`config.mk`:
```
export PLATFORM = ihp-sg13g2
export DESIGN_NAME = regfile_alu_engine
export DESIGN_NICKNAME = d
export VERILOG_FILES = /design/src/rtl/regfile_alu_engine.sv
export SDC_FILE = /design/constraint.sdc
export NUM_CORES = 2
export LEC_CHECK = 0
export BUFFER_PORTS_ARGS = -buffer_cell sg13g2_buf_2
export CAP_MARGIN = 20
export CORE_MARGIN = 35
export CORE_UTILIZATION = 45
export CTS_CLUSTER_DIAMETER = 100
export CTS_CLUSTER_SIZE = 5
export DETAILED_ROUTE_END_ITERATION = 10
export HOLD_SLACK_MARGIN = 0.12
export PLACE_DENSITY = 0.64
export SYNTH_ARGS = -nofsm -noshare
export SYNTH_HDL_FRONTEND = slang
export SYNTH_SLANG_ARGS = --single-unit
```
`constraint.sdc`:
```
create_clock -name clk -period 2.9 [get_ports clk]
set_input_delay 0.435 -clock clk [delete_from_list [all_inputs] [get_ports clk]]
set_output_delay 0.435 -clock clk [all_outputs]
set_load 0.05 [all_outputs]
```
`src/rtl/regfile_alu_engine.sv`:
```
// -----------------------------------------------------------------------------
// regfile_alu_engine
//
// Purpose:
//   Register-file / ALU execution unit that sits behind the board switches and
//   buttons. A debounced press of btn_exec runs one instruction:
//   R[rd] <= R[rs1] <op> R[rs2].
//   Execution is a multi-cycle FSM: IDLE -> READ -> EXEC -> WRITE -> DONE.
//   The last result is held and shown one DISP_W-wide slice at a time on led.
//
// Optional feature:
//   ALU_FLAGS_EN - when defined, a {N,Z,C,V} flags register is updated in
//                  WRITE. When undefined, flags is tied to 4'b0000 and no flag
//                  logic exists.
//
// Ports:
//   clk        in   1       system clock, rising edge
//   btn_reset  in   1       synchronous active-low reset
//   btn_exec   in   1       raw execute pushbutton (asynchronous to clk)
//   op         in   3       000 ADD, 001 SUB, 010 AND, 011 OR, 100 XOR,
//                           101 SL, 110 SRL, 111 SLT
//   rd         in   AW      destination register (R0 writes are discarded)
//   rs1, rs2   in   AW      source registers
//   disp_sel   in   SW      result slice shown on led
//   led        out  DISP_W  result[disp_sel*DISP_W +: DISP_W], 0 if out of range
//   busy       out  1       high from the accepting IDLE cycle through WRITE
//   done       out  1       one-cycle pulse in DONE
//   flags      out  4       {N,Z,C,V} of the last result
// -----------------------------------------------------------------------------
`timescale 1ns/1ps

module regfile_alu_engine #(
   parameter int DATA_W       = 32,
   parameter int NREGS        = 16,
   parameter int DISP_W       = 16,
   parameter int DEBOUNCE_CYC = 2,
   localparam int AW          = $clog2(NREGS),
   localparam int NSLICE      = DATA_W / DISP_W,
   localparam int SW          = (NSLICE > 1) ? $clog2(NSLICE) : 1
) (
   input  logic              clk,
   input  logic              btn_reset,
   input  logic              btn_exec,
   input  logic [2:0]        op,
   input  logic [AW-1:0]     rd,
   input  logic [AW-1:0]     rs1,
   input  logic [AW-1:0]     rs2,
   input  logic [SW-1:0]     disp_sel,
   output logic [DISP_W-1:0] led,
   output logic              busy,
   output logic              done,
   output logic [3:0]        flags
);

   localparam int SHW = $clog2(DATA_W);
   localparam int CW  = $clog2(DEBOUNCE_CYC) + 1;

   localparam logic [2:0] OP_ADD = 3'b000;
   localparam logic [2:0] OP_SUB = 3'b001;
   localparam logic [2:0] OP_AND = 3'b010;
   localparam logic [2:0] OP_OR  = 3'b011;
   localparam logic [2:0] OP_XOR = 3'b100;
   localparam logic [2:0] OP_SL  = 3'b101;
   localparam logic [2:0] OP_SRL = 3'b110;
   localparam logic [2:0] OP_SLT = 3'b111;

   typedef enum logic [2:0] {
      ST_IDLE,
      ST_READ,
      ST_EXEC,
      ST_WRITE,
      ST_DONE
   } state_t;

   // ---------------------------------------------------------------------------
   // Button path: 2-flop synchroniser, then a debouncer that only changes the
   // accepted level after DEBOUNCE_CYC consecutive samples that disagree with
   // it. req_reg pulses for one cycle on each accepted 0->1 change, so a long
   // hold gives one request and a new press needs an accepted release first.
   // ---------------------------------------------------------------------------
   logic          sync1_reg;
   logic          sync2_reg;
   logic          level_reg;
   logic [CW-1:0] cnt_reg;
   logic          req_reg;

   always_ff @(posedge clk) begin
      if (!btn_reset) begin
         sync1_reg <= 1'b0;
         sync2_reg <= 1'b0;
         level_reg <= 1'b0;
         cnt_reg   <= '0;
         req_reg   <= 1'b0;
      end else begin
         sync1_reg <= btn_exec;
         sync2_reg <= sync1_reg;
         req_reg   <= 1'b0;
         if (sync2_reg == level_reg) begin
            cnt_reg <= '0;
         end else if (cnt_reg == CW'(DEBOUNCE_CYC - 1)) begin
            level_reg <= sync2_reg;
            cnt_reg   <= '0;
            req_reg   <= sync2_reg;
         end else begin
            cnt_reg <= cnt_reg + CW'(1);
         end
      end
   end

   // ---------------------------------------------------------------------------
   // Execution FSM
   // ---------------------------------------------------------------------------
   state_t state_reg;
   state_t state_next;
   logic   latch_en;

   always_ff @(posedge clk) begin
      if (!btn_reset) begin
         state_reg <= ST_IDLE;
      end else begin
         state_reg <= state_next;
      end
   end

   // A request that shows up outside IDLE is simply not looked at, so it is
   // dropped rather than queued.
   always_comb begin
      state_next = state_reg;
      busy       = 1'b0;
      done       = 1'b0;
      latch_en   = 1'b0;
      case (state_reg)
         ST_IDLE: begin
            if (req_reg) begin
               latch_en   = 1'b1;
               busy       = 1'b1;
               state_next = ST_READ;
            end
         end
         ST_READ: begin
            busy       = 1'b1;
            state_next = ST_EXEC;
         end
         ST_EXEC: begin
            busy       = 1'b1;
            state_next = ST_WRITE;
         end
         ST_WRITE: begin
            busy       = 1'b1;
            state_next = ST_DONE;
         end
         ST_DONE: begin
            done       = 1'b1;
            state_next = ST_IDLE;
         end
         default: begin
            state_next = ST_IDLE;
         end
      endcase
   end

   // ---------------------------------------------------------------------------
   // Register file. Each entry resets to its own index, which gives the board
   // a known, useful set of operands right after reset. R0 resets to 0 and is
   // never written.
   // ---------------------------------------------------------------------------
   logic [DATA_W-1:0] regs_reg [NREGS];
   logic [2:0]        op_reg;
   logic [AW-1:0]     rd_reg;
   logic [AW-1:0]     rs1_reg;
   logic [AW-1:0]     rs2_reg;
   logic [DATA_W-1:0] a_reg;
   logic [DATA_W-1:0] b_reg;
   logic [DATA_W-1:0] alu_reg;
   logic [DATA_W-1:0] alu_next;
   logic [DATA_W-1:0] result_reg;

   always_ff @(posedge clk) begin
      if (!btn_reset) begin
         for (int i = 0; i < NREGS; i++) begin
            regs_reg[i] <= DATA_W'(i);
         end
      end else if (state_reg == ST_WRITE && rd_reg != '0) begin
         regs_reg[rd_reg] <= alu_reg;
      end
   end

   // Operands are captured in READ, two cycles before WRITE, so rd equal to a
   // source register always sees the old value.
   always_ff @(posedge clk) begin
      if (!btn_reset) begin
         op_reg     <= '0;
         rd_reg     <= '0;
         rs1_reg    <= '0;
         rs2_reg    <= '0;
         a_reg      <= '0;
         b_reg      <= '0;
         alu_reg    <= '0;
         result_reg <= '0;
      end else begin
         if (latch_en) begin
            op_reg  <= op;
            rd_reg  <= rd;
            rs1_reg <= rs1;
            rs2_reg <= rs2;
         end
         if (state_reg == ST_READ) begin
            a_reg <= (rs1_reg == '0) ? '0 : regs_reg[rs1_reg];
            b_reg <= (rs2_reg == '0) ? '0 : regs_reg[rs2_reg];
         end
         if (state_reg == ST_EXEC) begin
            alu_reg <= alu_next;
         end
         if (state_reg == ST_WRITE) begin
            result_reg <= alu_reg;
         end
      end
   end

   // ---------------------------------------------------------------------------
   // ALU. ADD and SUB share one adder: SUB is A + ~B + 1.
   // ---------------------------------------------------------------------------
   logic              is_sub;
   logic [DATA_W-1:0] b_inv;
   logic [DATA_W-1:0] sum;
   logic [SHW-1:0]    shamt;
   logic              slt;

   assign is_sub = (op_reg == OP_SUB);
   assign b_inv  = is_sub ? ~b_reg : b_reg;
   assign shamt  = b_reg[SHW-1:0];
   assign slt    = $signed(a_reg) < $signed(b_reg);

`ifdef ALU_FLAGS_EN
   logic [DATA_W:0] sum_ext;
   logic            carry_next;
   logic            ovf_next;
   logic            carry_reg;
   logic            ovf_reg;
   logic [3:0]      flags_reg;

   assign sum_ext = {1'b0, a_reg} + {1'b0, b_inv} + {{DATA_W{1'b0}}, is_sub};
   assign sum     = sum_ext[DATA_W-1:0];

   // For SUB the carry out of A + ~B + 1 is the inverted borrow. Overflow is
   // "both adder inputs share a sign that the sum does not".
   always_comb begin
      carry_next = 1'b0;
      ovf_next   = 1'b0;
      if (op_reg == OP_ADD || op_reg == OP_SUB) begin
         carry_next = sum_ext[DATA_W];
         ovf_next   = (a_reg[DATA_W-1] == b_inv[DATA_W-1]) &&
                      (sum[DATA_W-1] != a_reg[DATA_W-1]);
      end
   end

   always_ff @(posedge clk) begin
      if (!btn_reset) begin
         carry_reg <= 1'b0;
         ovf_reg   <= 1'b0;
         flags_reg <= 4'b0000;
      end else begin
         if (state_reg == ST_EXEC) begin
            carry_reg <= carry_next;
            ovf_reg   <= ovf_next;
         end
         if (state_reg == ST_WRITE) begin
            flags_reg <= {alu_reg[DATA_W-1], (alu_reg == '0), carry_reg, ovf_reg};
         end
      end
   end

   assign flags = flags_reg;
`else
   assign sum   = a_reg + b_inv + {{(DATA_W-1){1'b0}}, is_sub};
   assign flags = 4'b0000;
`endif

   always_comb begin
      alu_next = '0;
      case (op_reg)
         OP_ADD:  alu_next = sum;
         OP_SUB:  alu_next = sum;
         OP_AND:  alu_next = a_reg & b_reg;
         OP_OR:   alu_next = a_reg | b_reg;
         OP_XOR:  alu_next = a_reg ^ b_reg;
         OP_SL:   alu_next = a_reg << shamt;
         OP_SRL:  alu_next = a_reg >> shamt;
         OP_SLT:  alu_next = {{(DATA_W-1){1'b0}}, slt};
         default: alu_next = '0;
      endcase
   end

   // ---------------------------------------------------------------------------
   // LED slice select. Unused disp_sel codes show 0.
   // ---------------------------------------------------------------------------
   logic [DISP_W-1:0] slice_w [NSLICE];

   generate
      for (genvar gi = 0; gi < NSLICE; gi++) begin : gen_slice
         assign slice_w[gi] = result_reg[gi*DISP_W +: DISP_W];
      end
   endgenerate

   always_comb begin
      led = '0;
      for (int i = 0; i < NSLICE; i++) begin
         if (disp_sel == SW'(i)) begin
            led = slice_w[i];
         end
      end
   end

endmodule

```
`ihp-sg13g2_excerpts/config.mk`:
```
# From ihp-sg13g2/config.mk (excerpt)
# A value set with ?= is a default, which the design's own settings replace.
export DONT_USE_CELLS += \
sg13g2_lgcp_1 \
sg13g2_sighold \
sg13g2_slgcp_1 \
sg13g2_dfrbp_2
export MIN_ROUTING_LAYER    ?= Metal2
export MAX_ROUTING_LAYER    ?= Metal5
```
`ihp-sg13g2_excerpts/tech.lef`:
```
# From ihp-sg13g2/lef/sg13g2_tech.lef (excerpt)
LAYER Metal2
  TYPE ROUTING ;
  DIRECTION VERTICAL ;
  PITCH 0.48 ;
  WIDTH 0.20 ;
END Metal2
LAYER Metal3
  TYPE ROUTING ;
  DIRECTION HORIZONTAL ;
  PITCH 0.42 ;
  WIDTH 0.20 ;
END Metal3
LAYER Metal4
  TYPE ROUTING ;
  DIRECTION VERTICAL ;
  PITCH 0.48 ;
  WIDTH 0.20 ;
END Metal4
LAYER Metal5
  TYPE ROUTING ;
  DIRECTION HORIZONTAL ;
  PITCH 0.42 ;
  WIDTH 0.20 ;
END Metal5
# From ihp-sg13g2/lef/sg13g2_stdcell.lef (excerpt)
SITE CoreSite
  CLASS CORE ;
  SIZE 0.48 BY 3.78 ;
END CoreSite
```
`ihp-sg13g2_excerpts/setRC.tcl`:
```
# From ihp-sg13g2/setRC.tcl (excerpt)
# Resistance in kohm and capacitance in pF, per um of wire. Final timing uses extracted values instead.
set_layer_rc -layer Metal2 -resistance 2.53519E-03 -capacitance 1.69121E-04
set_layer_rc -layer Metal3 -resistance 1.54329E-03 -capacitance 1.82832E-04
set_layer_rc -layer Metal4 -resistance 6.31424E-04 -capacitance 1.66454E-04
set_layer_rc -layer Metal5 -resistance 6.84051E-04 -capacitance 8.57431E-05
set_wire_rc -signal -resistance 2.07259E-03 -capacitance 1.73072E-04
set_wire_rc -clock -resistance 2.48603E-03 -capacitance 1.44812E-04
```
`ihp-sg13g2_excerpts/cells.lib`:
```
/* An excerpt, not the whole library; the values are those that the flow read. Cells: for some kinds
   of gate, the type with the most instances after synthesis. Some cells of the worst setup path
   after layout are included. Some of that path's arcs have their delay table, in full. Where
   several tables fit an arc's edges, the slowest sets its delay; tables that set no delay on this
   path are left out. Other cells, attributes and tables are omitted. */
/* ihp-sg13g2/lib/sg13g2_stdcell_typ_1p20V_25C.lib */
library (sg13g2_stdcell_typ_1p20V_25C) {
  delay_model : table_lookup;
  capacitive_load_unit (1,pf);
  leakage_power_unit : "1pW";
  time_unit : "1ns";
  voltage_unit : "1V";
  input_threshold_pct_fall : 50;
  input_threshold_pct_rise : 50;
  nom_temperature : 25;
  nom_voltage : 1.2;
  output_threshold_pct_fall : 50;
  output_threshold_pct_rise : 50;
  slew_lower_threshold_pct_fall : 20;
  slew_lower_threshold_pct_rise : 20;
  slew_upper_threshold_pct_fall : 80;
  slew_upper_threshold_pct_rise : 80;
  operating_conditions (sg13g2_stdcell_typ_1p20V_25C) {
    process : 1;
    temperature : 25;
    voltage : 1.2;
  }
  lu_table_template (TIMING_DELAY_7x7ds1) {
    variable_1 : input_net_transition;
    variable_2 : total_output_net_capacitance;
  }
  cell (sg13g2_a221oi_1) {
    area : 14.5152;
    pin (Y) {
      direction : "output";
      function : "!((A1*A2)+(B1*B2)+C1)";
      timing () {
        related_pin : "B2";
        timing_sense : negative_unate;
        timing_type : combinational;
        when : "(A1 * !A2 * B1 * !C1)";
        cell_rise (TIMING_DELAY_7x7ds1) {
          index_1 ("0.0186, 0.0966, 0.174, 0.3294, 0.6408, 1.263, 2.5074");
          index_2 ("0.001, 0.0234, 0.039, 0.0648, 0.108, 0.18, 0.3");
          values ( \
            "0.107336, 0.3069, 0.444153, 0.670791, 1.05023, 1.68157, 2.73412", \
            "0.136267, 0.33759, 0.475176, 0.70241, 1.08132, 1.71433, 2.76564", \
            "0.157489, 0.364341, 0.502094, 0.729024, 1.10886, 1.74051, 2.79396", \
            "0.190059, 0.415989, 0.55627, 0.784059, 1.16386, 1.79589, 2.8489", \
            "0.23475, 0.5061, 0.657984, 0.894278, 1.27707, 1.90975, 2.9628", \
            "0.292029, 0.639331, 0.81966, 1.08393, 1.48967, 2.13348, 3.18669", \
            "0.375875, 0.83052, 1.06028, 1.38107, 1.84952, 2.54799, 3.6347" \
          );
        }
      }
    }
    pin (A1) {
      direction : "input";
      capacitance : 0.00296655;
    }
    pin (A2) {
      direction : "input";
      capacitance : 0.00300247;
    }
    pin (B1) {
      direction : "input";
      capacitance : 0.00292453;
    }
    pin (B2) {
      direction : "input";
      capacitance : 0.00302059;
    }
    pin (C1) {
      direction : "input";
      capacitance : 0.0028559;
    }
  }
  cell (sg13g2_and3_1) {
    area : 12.7008;
    pin (X) {
      direction : "output";
      function : "(A*B*C)";
      timing () {
        related_pin : "B";
        timing_sense : positive_unate;
        timing_type : combinational;
        cell_rise (TIMING_DELAY_7x7ds1) {
          index_1 ("0.0186, 0.0966, 0.174, 0.3294, 0.6408, 1.263, 2.5074");
          index_2 ("0.001, 0.0234, 0.039, 0.0648, 0.108, 0.18, 0.3");
          values ( \
            "0.0991048, 0.174572, 0.218677, 0.290269, 0.409874, 0.608918, 0.940411", \
            "0.129781, 0.205969, 0.250111, 0.321909, 0.441341, 0.640349, 0.971786", \
            "0.152556, 0.230409, 0.27465, 0.346648, 0.466386, 0.665333, 0.997062", \
            "0.186527, 0.267492, 0.311633, 0.383739, 0.503387, 0.701837, 1.03332", \
            "0.234867, 0.322889, 0.367178, 0.438386, 0.558913, 0.758174, 1.09012", \
            "0.300565, 0.402416, 0.448567, 0.520572, 0.640538, 0.838875, 1.17102", \
            "0.391261, 0.51569, 0.567002, 0.641074, 0.761564, 0.960369, 1.2917" \
          );
        }
      }
    }
    pin (A) {
      direction : "input";
      capacitance : 0.00253572;
    }
    pin (B) {
      direction : "input";
      capacitance : 0.00251441;
    }
    pin (C) {
      direction : "input";
      capacitance : 0.00252248;
    }
  }
  cell (sg13g2_buf_1) {
    area : 7.2576;
    cell_leakage_power : 110.317;
    pin (X) {
      direction : "output";
      function : "A";
    }
    pin (A) {
      direction : "input";
      capacitance : 0.00226339;
    }
  }
  cell (sg13g2_dfrbpq_1) {
    area : 48.9888;
    cell_leakage_power : 510.516;
    pin (Q) {
      direction : "output";
      function : "IQ";
    }
    pin (CLK) {
      direction : "input";
      capacitance : 0.00276968;
    }
    pin (D) {
      direction : "input";
      capacitance : 0.00141962;
    }
    pin (RESET_B) {
      direction : "input";
      capacitance : 0.00508666;
    }
    ff (IQ,IQN) {
      clear : "RESET_B'";
      clocked_on : "CLK";
      next_state : "D";
    }
  }
  cell (sg13g2_nand3_1) {
    area : 9.072;
    cell_leakage_power : 87.1848;
    pin (Y) {
      direction : "output";
      function : "!(A*B*C)";
    }
    pin (A) {
      direction : "input";
      capacitance : 0.00287977;
    }
    pin (B) {
      direction : "input";
      capacitance : 0.00300949;
    }
    pin (C) {
      direction : "input";
      capacitance : 0.00297917;
    }
  }
  cell (sg13g2_nor2_2) {
    area : 10.8864;
    pin (Y) {
      direction : "output";
      function : "!(A+B)";
      timing () {
        related_pin : "A";
        timing_sense : negative_unate;
        timing_type : combinational;
        cell_fall (TIMING_DELAY_7x7ds1) {
          index_1 ("0.0186, 0.0966, 0.174, 0.3294, 0.6408, 1.263, 2.5074");
          index_2 ("0.001, 0.0234, 0.039, 0.0648, 0.108, 0.18, 0.3");
          values ( \
            "0.0236448, 0.0508169, 0.0683908, 0.097183, 0.145152, 0.224997, 0.357875", \
            "0.0488899, 0.091966, 0.11369, 0.145627, 0.195128, 0.275196, 0.407952", \
            "0.0630889, 0.119788, 0.147083, 0.184969, 0.24015, 0.323685, 0.457255", \
            "0.0821447, 0.160538, 0.196736, 0.246165, 0.313683, 0.409898, 0.552432", \
            "0.107761, 0.21851, 0.269656, 0.336558, 0.427792, 0.549322, 0.718819", \
            "0.140389, 0.295625, 0.369342, 0.466302, 0.592059, 0.759088, 0.979223", \
            "0.180284, 0.392225, 0.497334, 0.637543, 0.821696, 1.05597, 1.36156" \
          );
        }
      }
    }
    pin (A) {
      direction : "input";
      capacitance : 0.00580332;
    }
    pin (B) {
      direction : "input";
      capacitance : 0.00560432;
    }
  }
  cell (sg13g2_o21ai_1) {
    area : 9.072;
    cell_leakage_power : 126.64;
    pin (Y) {
      direction : "output";
      function : "!((A1+A2)*B1)";
    }
    pin (A1) {
      direction : "input";
      capacitance : 0.00337155;
    }
    pin (A2) {
      direction : "input";
      capacitance : 0.0033406;
    }
    pin (B1) {
      direction : "input";
      capacitance : 0.00320963;
    }
  }
}
```
---- Use of the excerpt's cells after synthesis ----
instances and area
  cell              number  area of all instances (um^2)
  o21ai_1           672     6,096.4
  dfrbpq_1          640     31,352.8
  nand3_1           495     4,490.6
  buf_1             481     3,490.9
  a221oi_1          104     1,509.6
  and3_1            10      127.0
  nor2_2            2       21.8
  other types (34)  2,028   27,620.2
  total             4,432   74,709.4

---- Slew, load and delay along the final worst setup path ----
With extracted wires. A load is pins plus wire; the timer also models wire resistance, so a delay can differ from the table's value at that load.
start of the path
  kind .................................... reg-to-reg
  clock arrival at the launching flip-flop .. 0.4056 ns
arc by arc
  cell      pins    edge in and out  input wire delay (ns)  slew at the input (ns)  load (pF)  cell delay (ns)
  dfrbpq_1  CLK->Q  rise->rise       0.0000                 0.0214                  0.0142     0.1960
  buf_1     A->X    rise->rise       0.0000                 0.0660                  0.0321     0.1599
  nor2_2    A->Y    rise->fall       0.0003                 0.1364                  0.0242     0.1074
  buf_2     A->X    fall->fall       0.0005                 0.0704                  0.0694     0.1709
  buf_1     A->X    fall->fall       0.0033                 0.1146                  0.0260     0.1526
  buf_1     A->X    fall->fall       0.0006                 0.0872                  0.0248     0.1412
  a21oi_2   A2->Y   fall->rise       0.0001                 0.0834                  0.0109     0.1040
  nor2_1    A->Y    rise->fall       0.0001                 0.0811                  0.0130     0.0824
  a221oi_1  B2->Y   fall->rise       0.0001                 0.0672                  0.0098     0.2043
  and3_1    B->X    rise->rise       0.0001                 0.1853                  0.0161     0.2076
  nand4_1   B->Y    rise->fall       0.0004                 0.0832                  0.0039     0.1164
  buf_2     A->X    fall->fall       0.0000                 0.0893                  0.0179     0.1169
  and3_1    A->X    fall->fall       0.0004                 0.0409                  0.0256     0.1322
  o21ai_1   A2->Y   fall->rise       0.0004                 0.0879                  0.0129     0.1713
  a21oi_1   A1->Y   rise->fall       0.0001                 0.1612                  0.0130     0.1496
  xnor2_1   A->Y    fall->fall       0.0003                 0.1120                  0.0085     0.1437
  a221oi_1  A2->Y   fall->rise       0.0001                 0.0756                  0.0056     0.1816
  nor2_1    A->Y    rise->fall       0.0001                 0.1393                  0.0022     0.0641
at the end point
  arrival time ............................ 3.0148 ns
  required time ........................... 3.1803 ns
  path slack .............................. 0.1654 ns

==> results.cfg <==
[worst_setup_path]
worstSetupPathType = flip-flop to flip-flop
cp_common_cell = buf_1
regToRegStartpoint = op_reg[2]
slowest_delay_ns = 0.21
critical_path_peak_fanout = 8
slowest_stage = and3_1
crit_chain = buf_1, nor2_2, buf_2, buf_1, buf_1, a21oi_2, nor2_1, a221oi_1, and3_1, nand4_1, buf_2, and3_1, o21ai_1, a21oi_1, xnor2_1, a221oi_1, nor2_1
endpoint_kind = flip-flop
start_kind = flip-flop
cp.arrival_ns = 3.01
cp.required_ns = 3.18
reg2reg_slack_ns = 0.17
worstSetupStartpoint = op_reg[2]

[finish]
seq_area_mm2 = 0.0314
areaGrowthSynthToFinish_pct = 18.6
fillers = 8942
multiInputGateArea_mm2 = 0.0378
n_antenna_cell = 0
nNetsFinal = 5447
largest_reg_flops = 480
final_util_pct = 53.8
final_cell_count_no_fill = 5433
layout-drive-gt1-share_pct = 5.96

[synth]
synth_area_leaders = dfrbpq_1, mux4_1, o21ai_1
yosysWarningCount = 1
synth_ff_type = dfrbpq_1
yosys_register_bits = 640
synth_largest_area_cell = dfrbpq_1
synthCells = 4432
yosys.cell_count.top_type = o21ai_1
syn-cell-area_mm2 = 0.0747
syn_area_per_cell_um2 = 16.9
synth_common_cells = o21ai_1, dfrbpq_1, nand3_1
synth-seq-area-share_pct = 42.0
synth_cell_types = 41
synth_top_area_share_pct = 42.0

[grt]
grt.total_usage_pct = 11.0
grt_pass1_wl_um = 290000
grt_max_degree = 17
gr-total-overflow = 0
antenna_found_initial = 1
grt_pass1_vias = 36600

[die]
io_pins = 41
die_area_mm2 = 0.228
n_tap_cell = 0
coreArea_mm2 = 0.165
start_util_pct = 45.4
die_y_um = 477
fp.dieW_um = 477
rows = 107

[cts]
clkLatencyLatePin_ns = 0.41
root_buffer = buf_16
cts_sinks = 640
numCtsBuffers = 179
ctsHtreeMaxLevel = 5
clk_pin_slew_ns = 0.02
clock_path_buffers = 4
cts_tree = done

[flow_run]
maxCapViolCount = 0

[routing]
drc = 0
viasPerCell = 6.93
wl_per_cell_um = 36.7
drt-initial-drc-count = 2689
first_pass_iters = 5
vias = 37600
wl_um = 199000
drtAntennaViolNets = 0

[pwr]
power.density_mw_per_mm2 = 281
ir_drop_uv = 5460
total_power_mw = 24.9
p_leak_nw = 5280

[sta]
worstMarginPinSlew_ns = 0.635
drv_fanout = 1
fin_worst_skew_ns = 0.0191
setup_ws_ns = 0.165
rsz0062_at_grt = no
setup_violations = 0
final_hold_viol_count = 0
min_period_ns = 2.73
relSlewSlack_pct = 74.7
post-route-period-util_pct = 94.3
setup_tns_ns = 0
maxSlewViolCount = 0
fmax_mhz = 366

[place]
preCtsSetupSlack_ns = 0.198
port_buffers = 36
place_inst = 5239
place_hpwl_um = 157000
gp_congestion = 0.576

[worst_hold_path]
holdCritStartpoint = cnt_reg[0]
holdCritPathClass = flip-flop to flip-flop

[status]
status = finished, violations left
violations = fanout limit
## repair_timing
action | in CTS | in global routing
endpoints found under the setup margin | 0 | 4
setup buffers | 0 | 7
endpoints found under the hold margin | 1 | 0
resized for setup | 0 | 1
hold buffers | 1 | 0
## final timing paths
path / endpoint / depth (start not counted)
max: alu_reg[25] / 17
min: cnt_reg[0] / 1
max reg2reg: alu_reg[25] / 17
min reg2reg: cnt_reg[0] / 1
## metal layers
layer,wire [um],GRT usage (%)
Metal2,93700,25.0
Metal3,93000,18.7
Metal4,11500,0.550
Metal5,992,0.102
## where the power goes
part / switching [mW] / internal, mW
logic: 0.242 / 0.0599
registers: 0.00273 / 11.9
clock network: 3.59 / 9.11
total: 3.83 / 21.1
## metrics by stage
step	hold slack [ns]	area, um2
floorplan	0.239	79400
global placement	0.251	80200
detailed placement	0.254	80200
CTS	0.198	88500
global route	0.195	88600
finish	0.259	88600
## final cells by class
| class | count | area share [%] |
|---|---|---|
| repair buffers | 737 | 6.42 |
| clock buffers | 183 | 9.32 |
| inverters | 154 | 0.950 |
| tie cells | 644 | 5.28 |
| multi-input cells | 3072 | 42.6 |
| flip-flops and latches | 640 | 35.4 |
| clock inverters | 3 | 0.0205 |
## logic make-up (layout without fill, tap and decap cells)
family / count (synthesis) / after routing / share of synthesized area, %
XOR/XNOR: 119 / 119 / 2.31
AO/OA/AOI/OAI: 1161 / 1161 / 15.5
other: 2 / 644 / 0.0194
AND/OR/NAND/NOR: 1345 / 1345 / 15.4
multiplexers: 447 / 447 / 17.4
buffers and inverters: 718 / 1077 / 7.47
flip-flops: 640 / 640 / 42.0
## placed cells by master, fill, tap and decap left out, types with 24 or more instances in the layout
cell      instances
a21o_1           31
a21oi_1         189
a221oi_1        104
a22oi_1         154
and2_1           59
buf_1           623
buf_16          181
buf_2            95
dfrbpq_1        640
inv_1           154
mux2_1          203
mux4_1          244
nand2_1         158
nand2b_1         69
nand3_1         495
nand4_1          26
nor2_1          372
nor2b_1          29
nor3_1           57
o21ai_1         672
or2_1            24
tiehi           640
xnor2_1          92
xor2_1           27
## critical path, delay by kind of cell, from the launching register on
family	cells	cell delay, ns
DFF	1	0.20
buffers and inverters	5	0.74
xor gates and xnor gates	1	0.14
AOI/OAI and AO/OA	5	0.80
and+or+nand+nor	6	0.71
Power figures use the tool's default switching activity.
